===== src/rtl/tlk2711_tx_sched.sv =====
// tlk2711_tx_sched: round-robin frame scheduler driving one TLK2711 transmit port.
module tlk2711_tx_sched #(
  parameter int NREQ     = 2,
  parameter int SYNC_LEN = 4,
  parameter int LEN_W    = 16
) (
  input  logic                  clk,
  input  logic                  rst,
  input  logic                  i_link_up,
  input  logic [NREQ-1:0]       i_req,
  input  logic [NREQ*LEN_W-1:0] i_len,
  input  logic [NREQ*16-1:0]    i_data,
  input  logic [NREQ-1:0]       i_valid,
  output logic [NREQ-1:0]       o_ready,
  output logic [NREQ-1:0]       o_gnt,
  output logic [NREQ-1:0]       o_done,
  output logic                  o_abort,
  output logic                  o_busy,
  output logic [15:0]           o_txd,
  output logic                  o_tkmsb,
  output logic                  o_tklsb
);
  localparam int IW = $clog2(NREQ);
  localparam int SW = $clog2(SYNC_LEN + 1);
  localparam logic [15:0] SP = 16'hC5BC;
  localparam logic [15:0] SF = 16'h5CFB;
  localparam logic [15:0] EF = 16'hFDFE;
  typedef enum logic [2:0] {IDLE, SYNC, SOF, DATA, END, GAP} state_t;
  state_t cs, ns;
  logic [IW-1:0] gidx, gidx_n, rr, rr_n, win;
  logic [LEN_W-1:0] rem, rem_n;
  logic [SW-1:0] scnt, scnt_n;
  logic [NREQ-1:0] gnt_n, done_n;
  logic [15:0] txd_n;
  logic [1:0] tk_n;
  logic abort_n, found;
  assign o_busy  = cs != IDLE;
  assign o_ready = (cs == DATA && i_link_up && rem != '0) ? o_gnt : '0;
  always_comb begin
    ns = cs;
    gnt_n = o_gnt;
    gidx_n = gidx;
    rr_n = rr;
    rem_n = rem;
    scnt_n = scnt;
    txd_n = SP;
    tk_n = 2'b01;
    done_n = '0;
    abort_n = 1'b0;
    found = 1'b0;
    win = '0;
    for (int k = 0; k < NREQ; k++)
      if (!found && i_req[(int'(rr) + k) % NREQ]) begin
        found = 1'b1;
        win = IW'((int'(rr) + k) % NREQ);
      end
    case (cs)
      IDLE: if (i_link_up && found) begin
        ns = SYNC;
        gnt_n = NREQ'(1) << win;
        gidx_n = win;
        rem_n = i_len[int'(win)*LEN_W +: LEN_W];
        scnt_n = '0;
      end
      SYNC: begin
        scnt_n = scnt + 1'b1;
        ns = (scnt == SW'(SYNC_LEN - 1)) ? SOF : SYNC;
      end
      SOF: begin
        txd_n = SF;
        tk_n = 2'b11;
        ns = (rem != '0) ? DATA : END;
      end
      DATA: if (i_valid[gidx]) begin
        txd_n = i_data[int'(gidx)*16 +: 16];
        tk_n = 2'b00;
        rem_n = rem - 1'b1;
        ns = (rem == LEN_W'(1)) ? END : DATA;
      end else begin
        txd_n = EF;
        tk_n = 2'b11;
        abort_n = 1'b1;
        ns = GAP;
      end
      END: begin
        txd_n = EF;
        tk_n = 2'b11;
        done_n = o_gnt;
        ns = GAP;
      end
      GAP: begin
        gnt_n = '0;
        rr_n = (gidx == IW'(NREQ - 1)) ? '0 : gidx + 1'b1;
        ns = IDLE;
      end
      default: ns = IDLE;
    endcase
    // Link loss overrides the handshake: close the frame with EF right away
    if (!i_link_up && (cs == SYNC || cs == SOF || cs == DATA)) begin
      txd_n = EF;
      tk_n = 2'b11;
      abort_n = 1'b1;
      rem_n = rem;
      ns = GAP;
    end
  end
  always_ff @(posedge clk) begin
    if (rst) begin
      cs <= IDLE;
      o_gnt <= '0;
      gidx <= '0;
      rr <= '0;
      rem <= '0;
      scnt <= '0;
      o_txd <= SP;
      {o_tkmsb, o_tklsb} <= 2'b01;
      o_done <= '0;
      o_abort <= 1'b0;
    end else begin
      cs <= ns;
      o_gnt <= gnt_n;
      gidx <= gidx_n;
      rr <= rr_n;
      rem <= rem_n;
      scnt <= scnt_n;
      o_txd <= txd_n;
      {o_tkmsb, o_tklsb} <= tk_n;
      o_done <= done_n;
      o_abort <= abort_n;
    end
  end
endmodule


===== config.mk =====
export PLATFORM = asap7
export DESIGN_NAME = tlk2711_tx_sched
export DESIGN_NICKNAME = d
export VERILOG_FILES = /design/src/rtl/tlk2711_tx_sched.sv
export SDC_FILE = /design/constraint.sdc
export NUM_CORES = 1
export LEC_CHECK = 0
export BUFFER_PORTS_ARGS = -buffer_cell BUFx4_ASAP7_75t_R
export CORE_MARGIN = 0.5
export CORE_UTILIZATION = 57
export CORNER = BC
export DETAILED_ROUTE_END_ITERATION = 10
export PLACE_DENSITY = 0.87
export SLEW_MARGIN = 0
export SYNTH_ARGS = -nofsm -noshare
export SYNTH_HDL_FRONTEND = slang
export SYNTH_SLANG_ARGS = --single-unit

===== constraint.sdc =====
# times in ps, capacitances in fF
create_clock -name clk -period 400 [get_ports clk]
set_input_delay 20 -clock clk [delete_from_list [all_inputs] [get_ports clk]]
set_output_delay 20 -clock clk [all_outputs]
set_load 0.5 [all_outputs]

==> impl_metrics.json, run 1 <==
{
  "grtUsageTotal": 0.131,
  "synth_area_leader_cell": "DFFHQNx1",
  "cp_data_arrival_time_ps": 330,
  "grt_pass1_vias": 3510,
  "fp.dieH_um": 9.57,
  "min_period_ps": 296,
  "clkTransAtPathRegs_ps": 33,
  "worstSkewPairLatency_ps": 42,
  "p_switching_uw": 126,
  "drc_errors": 0,
  "pin_count": 97,
  "postCtsSetupRepairBufs": 0,
  "finalHoldViolations": 0,
  "drtAntennaViolNets": 0,
  "clock_power_share": 0.234,
  "drt_iter0_markers": 86,
  "nets": 509,
  "drv_cap": 0,
  "vias_per_cell": 7.21,
  "hpwlAfterDp_um": 710,
  "cts_buffers": 5,
  "area_growth_pct": 24.6,
  "combPwrFrac": 0.300,
  "clock-sinks": 47,
  "critPathMaxFanout": 20,
  "fp.coreArea_um2": 71.0,
  "yosysMostFrequentCell": "AO21x1",
  "post_cts_resized": 0,
  "ir_drop_mv": 2.61,
  "tritoncts": "built",
  "synth-warning-count": 1,
  "p_leak_nw": 34.9,
  "crit_end": "rem[12]$_SDFFE_PP0P_",
  "drive_gt1_frac": 0.390,
  "ys_seq_area_frac": 0.328,
  "post-route-util": 0.735,
  "worstHoldStart": "i_data[25]",
  "synth_fp_nets": 428,
  "r2r_cells": 5,
  "rr_startpoint": "gidx$_SDFFE_PP0P_",
  "cp.required_ps": 433,
  "critical_path_class": "flip-flop to flip-flop",
  "post_drt_wl_per_cell_um": 1.86,
  "async_reset_ff_frac": 0,
  "status": "finished clean",
  "die_w_um": 9.57,
  "synth_commonest_cells": "53 x AO21x1, 47 x DFFHQNx1, 44 x INVx1",
  "start_util": 0.589,
  "cts-root-buf": "BUFx2",
  "drv_slew": 0,
  "rows": 31,
  "worstReg2RegEnd": "rem[12]$_SDFFE_PP0P_",
  "die-area_um2": 91.5,
  "grt_max_degree": 30,
  "synth_top_area_frac": 0.328,
  "synth_cell_types": 33,
  "seqPwrFrac": 0.466,
  "start_kind": "flip-flop",
  "portBuffers": 96,
  "end_kind": "flip-flop",
  "overflow": 0,
  "cts.path.max_buffers": 2,
  "vias": 3612,
  "grt_pass1_wl_um": 1510,
  "setup-violations-final": 0,
  "netlist_area_um2": 41.8,
  "nFillCells": 396,
  "swShare": 0.294,
  "skew_ps": 4.75,
  "timing.final.crit_share": 0.741,
  "critPathLaunch": "gidx$_SDFFE_PP0P_",
  "htreeDepth": 2,
  "p_per_area_mw_per_mm2": 8190,
  "relSlewSlack": 0.574,
  "firstDrtPassIters": 4,
  "rsz0062_at_grt": "no",
  "synthTopCellsByArea": "DFFHQNx1 33%, AO21x1 11%, AND3x1 8.2%, AND2x2 6.5%, OA21x2 4.9%",
  "setup_tns_ps": 0,
  "synth_top_flop_cell": "DFFHQNx1",
  "finalWeightedCongestion": 0.575,
  "netlist_instances": 357,
  "hold_path_class": "primary input to flip-flop",
  "routed_wl_um": 930,
  "intPower_uw": 301,
  "worstMarginPinSlew_ps": 136,
  "syn-mean-instance-area_um2": 0.117,
  "synth_seq_cells": 47,
  "antenna_cells": 0,
  "fmax_mhz": 3380,
  "r2r_setup_slack_ps": 104
}
[sequential cells by signal, summed over array words and instances (netlist names)]
signal / count
o_txd: 16
rem: 16
cs: 3
scnt: 3
o_done: 2
o_gnt: 2
gidx: 1
o_abort: 1
o_tklsb: 1
o_tkmsb: 1
rr: 1
[area by class of cell]
| type | count | area, um^2 | share of cell area |
|---|---|---|---|
| flip-flops and latches | 47 | 13.7 | 0.263 |
| multi-input cells | 242 | 24.0 | 0.459 |
| inverters | 44 | 1.92 | 0.0369 |
| clock buffers | 7 | 0.714 | 0.0137 |
| repair buffers | 98 | 9.96 | 0.191 |
| well taps | 62 | 1.81 | 0.0347 |
| clock inverters | 1 | 0.0729 | 0.00140 |
[how the worst min path moves through the flow]
stage | endpoint | slack (ps) | cells after the start
final | o_txd[9]$_SDFF_PP0_ | 5 | 3
after global routing | o_txd[9]$_SDFF_PP0_ | 3 | 3
after CTS | o_txd[9]$_SDFF_PP0_ | 5 | 3
after detailed placement | scnt[0]$_SDFFE_PP0P_ | 43 | 2
after global placement | scnt[0]$_SDFFE_PP0P_ | 42 | 2
after floorplan | o_txd[9]$_SDFF_PP0_ | 34 | 2
[worst max-delay path, cell delays in order, from the launching register on]
cell      delay, ps
DFFHQNx1         78
INVx1            58
AO21x1           43
OA211x2          54
NAND2x1          26
AO32x1           20
[cell families (layout without fill, tap and decap cells)]
logic type,count (synthesis),in the layout,share of synthesized area
flops,47,47,0.328
compound gates,125,125,0.319
buf+inv,68,150,0.0997
simple gates,117,117,0.254
[layout by cell type (no fill, tap or decap)]
master,n
NOR2x1,8
NOR3x1,1
OA31x2,2
OAI22x1,1
INVx1,44
AND3x1,39
AO32x1,15
AO33x2,1
OA211x2,6
OA21x2,20
AND4x1,10
AO21x1,53
BUFx4f,1
BUFx2,6
BUFx12,1
BUFx4,96
BUFx3,1
INVx3,1
AND5x1,1
AOI21x1,8
OR2x2,2
OAI21x1,11
AND2x4,1
AO221x1,3
AND2x2,31
AO32x2,1
NAND3x1,1
AOI221x1,2
NAND2x1,17
OA22x2,1
AO22x1,1
DFFHQNx1,47
OR3x1,5
OR4x1,1
[metrics by stage]
step | worst slack [ps] | std cells | instance area (um^2) | power, mW | hold WS, ps
3_3_place_gp | 114 | 492 | 51.3 | 0.330 | 42.4
4_1_cts | 109 | 501 | 52.1 | 0.426 | 4.83
6_report | 104 | 501 | 52.1 | 0.427 | 4.74
5_1_grt | 95.1 | 501 | 52.1 | 0.437 | 3.32
3_5_place_dp | 108 | 492 | 51.3 | 0.332 | 43.0
2_1_floorplan | 192 | 357 | 41.8 | 0.299 | 33.9
[layer usage]
layer | routed length (um) | part of all wire | track usage | vias to the layer above
M6 | 0 | 0 | 0 | 0
M2 | 310 | 0.33 | 0.270 | 1846
M5 | 40 | 0.043 | 0.0465 | 2
M3 | 476 | 0.51 | 0.285 | 289
M1 | - | - | - | 1416
M7 | 0 | 0 | 0 | -
M4 | 103 | 0.11 | 0.0294 | 59
[power groups by stage]
stage	clock [mW]	sequential [mW]	combinational, mW
after floorplan	0	0.201	0.0983
after global placement	0	0.205	0.125
after detailed placement	0	0.205	0.127
after CTS	0.100	0.199	0.127
after global routing	0.105	0.199	0.132
final	0.0999	0.199	0.128
[what timing repair did]
item,4_1_cts,5_1_grt
endpoints found under the hold margin,4,0
hold buffers,1,0
setup endpoints to repair,0,0
(Power assumes the default switching activity.)
==> inputs of run 2 (changes only) <==
ABC_AREA = 1   (was not set)
CORE_UTILIZATION = 54   (was 57)
PLACE_DENSITY = 0.82   (was 0.87)
clock period = 290 ps   (was 400 ps; I/O delays follow)
==> run 2 against run 1 <==
Effect of this change:
- largest power group unchanged
- sequential share of layout area is 2.6 points lower
- routed wire length is 4.7% lower
- critical path type is now flip-flop to primary output
- sequential cell count stayed put
- clock skew is 0.62 ps lower
- critical path depth is 2 higher
- core utilization is 1.8 points lower
- combinational power is 83% higher
- synthesized area is 8.3% higher
- register-to-register slack worse by 79 ps
==> impl_metrics.json, run 2 <==
{
  "drv_cap": 0,
  "grt_pass1_wl_um": 1500,
  "critPathLaunch": "rem[0]$_SDFFE_PP0P_",
  "finalHoldViolations": 0,
  "post_drt_wl_per_cell_um": 1.54,
  "clkTransAtPathRegs_ps": 34,
  "hold_ws_ps": 0.643,
  "fmax_mhz": 3610,
  "worstReg2RegEnd": "rem[15]$_SDFFE_PP0P_",
  "final_area_um2": 57.9,
  "grtUsageTotal": 0.112,
  "ys_seq_area_frac": 0.302,
  "tritoncts": "built",
  "status": "finished clean",
  "area_growth_pct": 27.9,
  "drt_iter0_markers": 55,
  "die_w_um": 10.2,
  "worstMarginPinSlew_ps": 125,
  "setup-violations-final": 0,
  "grt_max_degree": 23,
  "postCtsSetupRepairBufs": 0,
  "overflow": 0,
  "cp_cell_sequence": "NAND2x1 -> NOR2x1 -> NAND2x1 -> NOR2x1 -> NAND2x1 -> AND4x1 -> BUFx4",
  "netlist_area_um2": 45.3,
  "rsz0062_at_grt": "no",
  "syn-mean-instance-area_um2": 0.112,
  "cts-root-buf": "BUFx2",
  "setup_tns_ps": 0,
  "r2r_cells": 10,
  "grt_pass1_vias": 3538,
  "end_kind": "primary output",
  "wl_m2_um": 333,
  "netlist_instances": 405,
  "routed_wl_um": 886,
  "layout_common_cells": "96 x BUFx4, 73 x NAND2x1, 59 x INVx1, 47 x DFFHQNx1, 41 x AO21x1",
  "drive_gt1_frac": 0.333,
  "async_reset_ff_frac": 0,
  "clock-sinks": 47,
  "placed_area_um2": 56.0,
  "cts_buffers": 5,
  "path_depth": 7,
  "synthTopCellsByArea": "DFFHQNx1 30%, NAND2x1 14%, AO21x1 7.9%, NOR2x1 6.9%, AOI21x1 6.7%",
  "p_leak_nw": 38.7,
  "critPathMaxFanout": 6,
  "worstSkewPairLatency_ps": 43,
  "m4_length_um": 100,
  "timing.final.crit_share": 0.955,
  "slowest_stage": "DFFHQNx1",
  "drv_slew": 0,
  "crit_end": "o_ready[1]",
  "crit_top_cell": "NAND2x1",
  "skew_ps": 4.13,
  "min_period_ps": 277,
  "relSlewSlack": 0.610,
  "reg.largest.list": "o_txd: 16 flops, rem: 16 flops",
  "cpPeakStageDelay_ps": 59,
  "drc_errors": 0,
  "synth_top_area_frac": 0.302,
  "place_inst": 553,
  "cp_top_family": "simple AND/OR/NAND/NOR gates",
  "synth_commonest_cells": "73 x NAND2x1, 59 x INVx1, 47 x DFFHQNx1",
  "cts.path.max_buffers": 2,
  "start_kind": "flip-flop",
  "htreeDepth": 2,
  "die-area_um2": 103,
  "finalWeightedCongestion": 0.562,
  "drtAntennaViolNets": 0,
  "nets": 578,
  "post_cts_resized": 0,
  "critical_path_class": "flip-flop to primary output",
  "p_per_area_mw_per_mm2": 11800,
  "synth_fp_nets": 476,
  "synth_cell_types": 26,
  "start_util": 0.561,
  "nFillCells": 449,
  "stdcell_count": 574,
  "r2r_setup_slack_ps": 25,
  "crit_buf_inv": 1,
  "synth_top_flop_cell": "DFFHQNx1",
  "wl_m3_um": 428,
  "antenna_cells": 0,
  "synth_area_leader_cell": "DFFHQNx1",
  "ir_drop_mv": 3.76,
  "cp_data_arrival_time_ps": 262,
  "synth-warning-count": 1,
  "final_common_cell": "BUFx4",
  "vias_per_cell": 6.28,
  "rows": 33,
  "synth_seq_cells": 47,
  "fp.coreArea_um2": 80.8,
  "fp.dieH_um": 10.2,
  "cp.required_ps": 276,
  "pin_count": 97,
  "firstDrtPassIters": 2,
  "hold_path_class": "primary input to flip-flop",
  "vias": 3602,
  "portBuffers": 96,
  "hpwlAfterDp_um": 697,
  "finalPower_uw": 685,
  "yosysMostFrequentCell": "NAND2x1",
  "rr_startpoint": "cs[2]$_SDFFE_PP0P_"
}
-- run 2: cell count changes after synthesis, sizes merged, moves of 5 or more --
cell   change
AND3      -24
INV       +18
NAND2     +58
OR3        -5
NOR2      +29
OA21       -7
AO32      -16
AND2      -10
AO21      -12
AOI21     +18
OAI21     +14
BUF        -6
-- run 2: area by class of cell --
type	count	area, um^2	share of cell area
Multi-Input combinational cell	278	27.4	0.474
Timing Repair Buffer	113	11.1	0.191
Inverter	62	2.76	0.0476
Tap cell	66	1.92	0.0332
Clock buffer	7	0.919	0.0159
Clock inverter	1	0.102	0.00176
Sequential cell	47	13.7	0.237
-- run 2: worst min-delay path by stage --
stage                                    start                   end  slack [ps]  cells past startpoint
after global placement    rem[14]$_SDFFE_PP0P_  rem[14]$_SDFFE_PP0P_          43                      3
after floorplan                            rst    o_abort$_SDFF_PP0_          12                      1
final                               i_data[18]   o_txd[2]$_SDFF_PP1_         0.6                      4
after CTS                           i_data[17]   o_txd[1]$_SDFF_PP0_         0.3                      3
after detailed placement  rem[14]$_SDFFE_PP0P_  rem[14]$_SDFFE_PP0P_          44                      3
after global routing                i_data[21]   o_txd[5]$_SDFF_PP1_         0.2                      4
-- run 2: through the flow --
step,setup slack [ps],util
6_report,13.1,0.717
5_1_grt,4.23,0.717
4_1_cts,14.1,0.715
3_5_place_dp,33.2,0.692
3_3_place_gp,39.4,0.692
2_1_floorplan,82.8,-
-- run 2: what timing repair did --
action                     4_1_cts  5_1_grt
hold buffers                    11        2
hold endpoints to repair        23        2
setup endpoints to repair        0        0
-- run 2: cells by family after synthesis --
kind of cell | count (synthesis) | synth area share
flops | 47 | 0.302
buf+inv | 80 | 0.0920
compound gates | 113 | 0.267
simple gates | 162 | 0.328
xor+xnor | 3 | 0.0106
-- run 2: where the power goes --
part	switching [mW]	internal (mW)	leakage, nW
logic	0.123	0.111	30.6
registers	0.0152	0.268	7.31
clock network	0.0864	0.0812	0.843
total	0.225	0.460	38.7
-- run 2: worst reg2reg max path, stage by stage, from the launching register on --
cell and delay [ps]:
DFFHQNx1 57, INVx2 15, NOR2x2 12, NAND2x2 29, INVx2 15, AOI21x1 28
NAND2x2 26, BUFx3 36, NOR2x1 16, OAI21x1 11, AOI21x1 11
-- run 2: routing by layer --
metal	vias to the layer above	global-route usage	part of all wire
M2	1848	0.256	0.38
M5	0	0.0235	0.027
M3	224	0.235	0.48
M6	0	0	0
M7	-	0	0
M4	37	0.0250	0.11
M1	1493	-	-
==> inputs of run 3 (changes only) <==
MAX_ROUTING_LAYER = M5   (was not set)
==> run 3 against run 2 <==
Effect of this change:
- sequential cell count is the same
- clock power about the same
- via count shrank 3.1%
- critical endpoint is now o_ready[0]
- hold slack better by 0.40 ps
- power shrank 0.28%
- largest cell class unchanged
- sequential power barely moved
==> impl_metrics.json, run 3 (synthesis gave the netlist of run 2 again) <==
{
  "status": "finished clean",
  "wl_m3_um": 411,
  "r2r_cells": 10,
  "place_inst": 553,
  "area_growth_pct": 28.3,
  "htreeDepth": 2,
  "post-place-ws_ps": 33.6,
  "relSlewSlack": 0.605,
  "cp_top_family": "simple AND/OR/NAND/NOR gates",
  "top_layer_used": "M5",
  "reg.largest.list": "o_txd: 16 flops, rem: 16 flops",
  "wl_m2_um": 350,
  "p_leak_nw": 38.9,
  "drv_slew": 0,
  "m4_length_um": 89,
  "grt_pass1_wl_um": 1450,
  "min_period_ps": 275,
  "cts.path.max_buffers": 2,
  "critPathMaxFanout": 6,
  "p_per_area_mw_per_mm2": 11700,
  "rr_startpoint": "cs[2]$_SDFFE_PP0P_",
  "crit_top_cell": "NAND2x1",
  "worstMarginPinSlew_ps": 127,
  "start_util": 0.561,
  "fp.coreArea_um2": 80.8,
  "drt_iter0_markers": 30,
  "final_common_cell": "BUFx4",
  "drtAntennaViolNets": 0,
  "crit_buf_inv": 1,
  "finalWorstSetupSlack_ps": 15.0,
  "cp.required_ps": 276,
  "finalWeightedCongestion": 0.592,
  "timing.final.crit_share": 0.948,
  "cts_buffers": 5,
  "grtUsageTotal": 0.141,
  "setup-violations-final": 0,
  "slowest_stage": "DFFHQNx1",
  "min_to": "o_txd[3]$_SDFF_PP1_",
  "fmax_mhz": 3640,
  "tritoncts": "built",
  "overflow": 0,
  "r2r_setup_slack_ps": 25,
  "start_kind": "flip-flop",
  "cp_cell_sequence": "NAND2x1 -> NOR2x1 -> NAND2x1 -> NOR2x1 -> NAND2x1 -> AND4x1 -> BUFx4",
  "die_w_um": 10.2,
  "die-area_um2": 103,
  "end_kind": "primary output",
  "drive_gt1_frac": 0.337,
  "antenna_cells": 0,
  "pin_count": 97,
  "drv_cap": 0,
  "skew_ps": 4.21,
  "hold_depth": 4,
  "rows": 33,
  "nFillCells": 443,
  "post_cts_resized": 0,
  "critical_path_class": "flip-flop to primary output",
  "vias": 3490,
  "finalHoldViolations": 0,
  "cpPeakStageDelay_ps": 59,
  "cts-root-buf": "BUFx2",
  "routed_wl_um": 878,
  "rsz0062_at_grt": "no",
  "clkTransAtPathRegs_ps": 34,
  "ir_drop_mv": 4.16,
  "grt_pass1_vias": 3450,
  "post_drt_wl_per_cell_um": 1.52,
  "hold_path_class": "primary input to flip-flop",
  "stdcell_count": 577,
  "layout_common_cells": "96 x BUFx4, 73 x NAND2x1, 59 x INVx1, 47 x DFFHQNx1, 41 x AO21x1",
  "drc_errors": 0,
  "vias_per_cell": 6.05,
  "worstSkewPairLatency_ps": 42,
  "grt_max_degree": 23,
  "worstReg2RegEnd": "rem[15]$_SDFFE_PP0P_",
  "portBuffers": 96,
  "worstHoldStart": "i_data[19]",
  "firstDrtPassIters": 4,
  "clock-sinks": 47,
  "hpwlAfterDp_um": 687,
  "fp.dieH_um": 10.2,
  "setup_tns_ps": 0,
  "nets": 581,
  "cp_data_arrival_time_ps": 260
}
run 3: worst max path at each step:
stage	slack, ps	cells after the start	from	end
2_1_floorplan	83	7	cs[1]$_SDFFE_PP0P_	rem[10]$_SDFFE_PP0P_
4_1_cts	15	7	rem[0]$_SDFFE_PP0P_	o_ready[0]
3_3_place_gp	39	9	cs[2]$_SDFFE_PP0P_	rem[10]$_SDFFE_PP0P_
6_report	15	7	rem[0]$_SDFFE_PP0P_	o_ready[0]
3_5_place_dp	34	10	cs[2]$_SDFFE_PP0P_	rem[11]$_SDFFE_PP0P_
5_1_grt	4	7	rem[0]$_SDFFE_PP0P_	o_ready[0]
run 3: power by group:
part,switching [mW],internal [mW],total (mW),leakage [nW]
Combinational,0.123,0.111,0.234,30.7
Clock,0.0850,0.0811,0.166,0.843
Sequential,0.0150,0.268,0.283,7.31
run 3: area by class of cell:
type                            count  area (um^2)  share of cell area
Inverter                           62         2.76              0.0474
Multi-Input combinational cell    278         27.4               0.472
Sequential cell                    47         13.7               0.236
Tap cell                           66         1.92              0.0331
Clock inverter                      1        0.102             0.00175
Clock buffer                        7        0.919              0.0158
Timing Repair Buffer              116         11.3               0.195
run 3: worst min-delay path: cells and delay by family:
kind / cells / cell delay (ps)
buffers and inverters: 1 / 16
and+or+nand+nor: 2 / 14
AOI/OAI and AO/OA: 1 / 13
run 3: per-layer routing:
layer	track usage	up-vias
M1	-	1499
M5	0.0276	0
M7	-	-
M4	0.0238	43
M2	0.255	1756
M3	0.220	192
M6	-	0
run 3: stage by stage:
step                      area, um^2  hold WS, ps   util  total power, mW
after global routing            58.2       0.0770  0.720            0.702
after floorplan                 45.3         12.1      -            0.463
after CTS                       57.8        0.640  0.715            0.683
after global placement          56.0         43.4  0.692            0.519
final                           58.2         1.04  0.720            0.683
after detailed placement        56.0         43.7  0.692            0.521
run 3: what timing repair did:
action                                  4_1_cts  5_1_grt
endpoints found under the setup margin        0        0
endpoints found under the hold margin        23        5
hold buffers                                 11        5
setup buffers                                 0        0
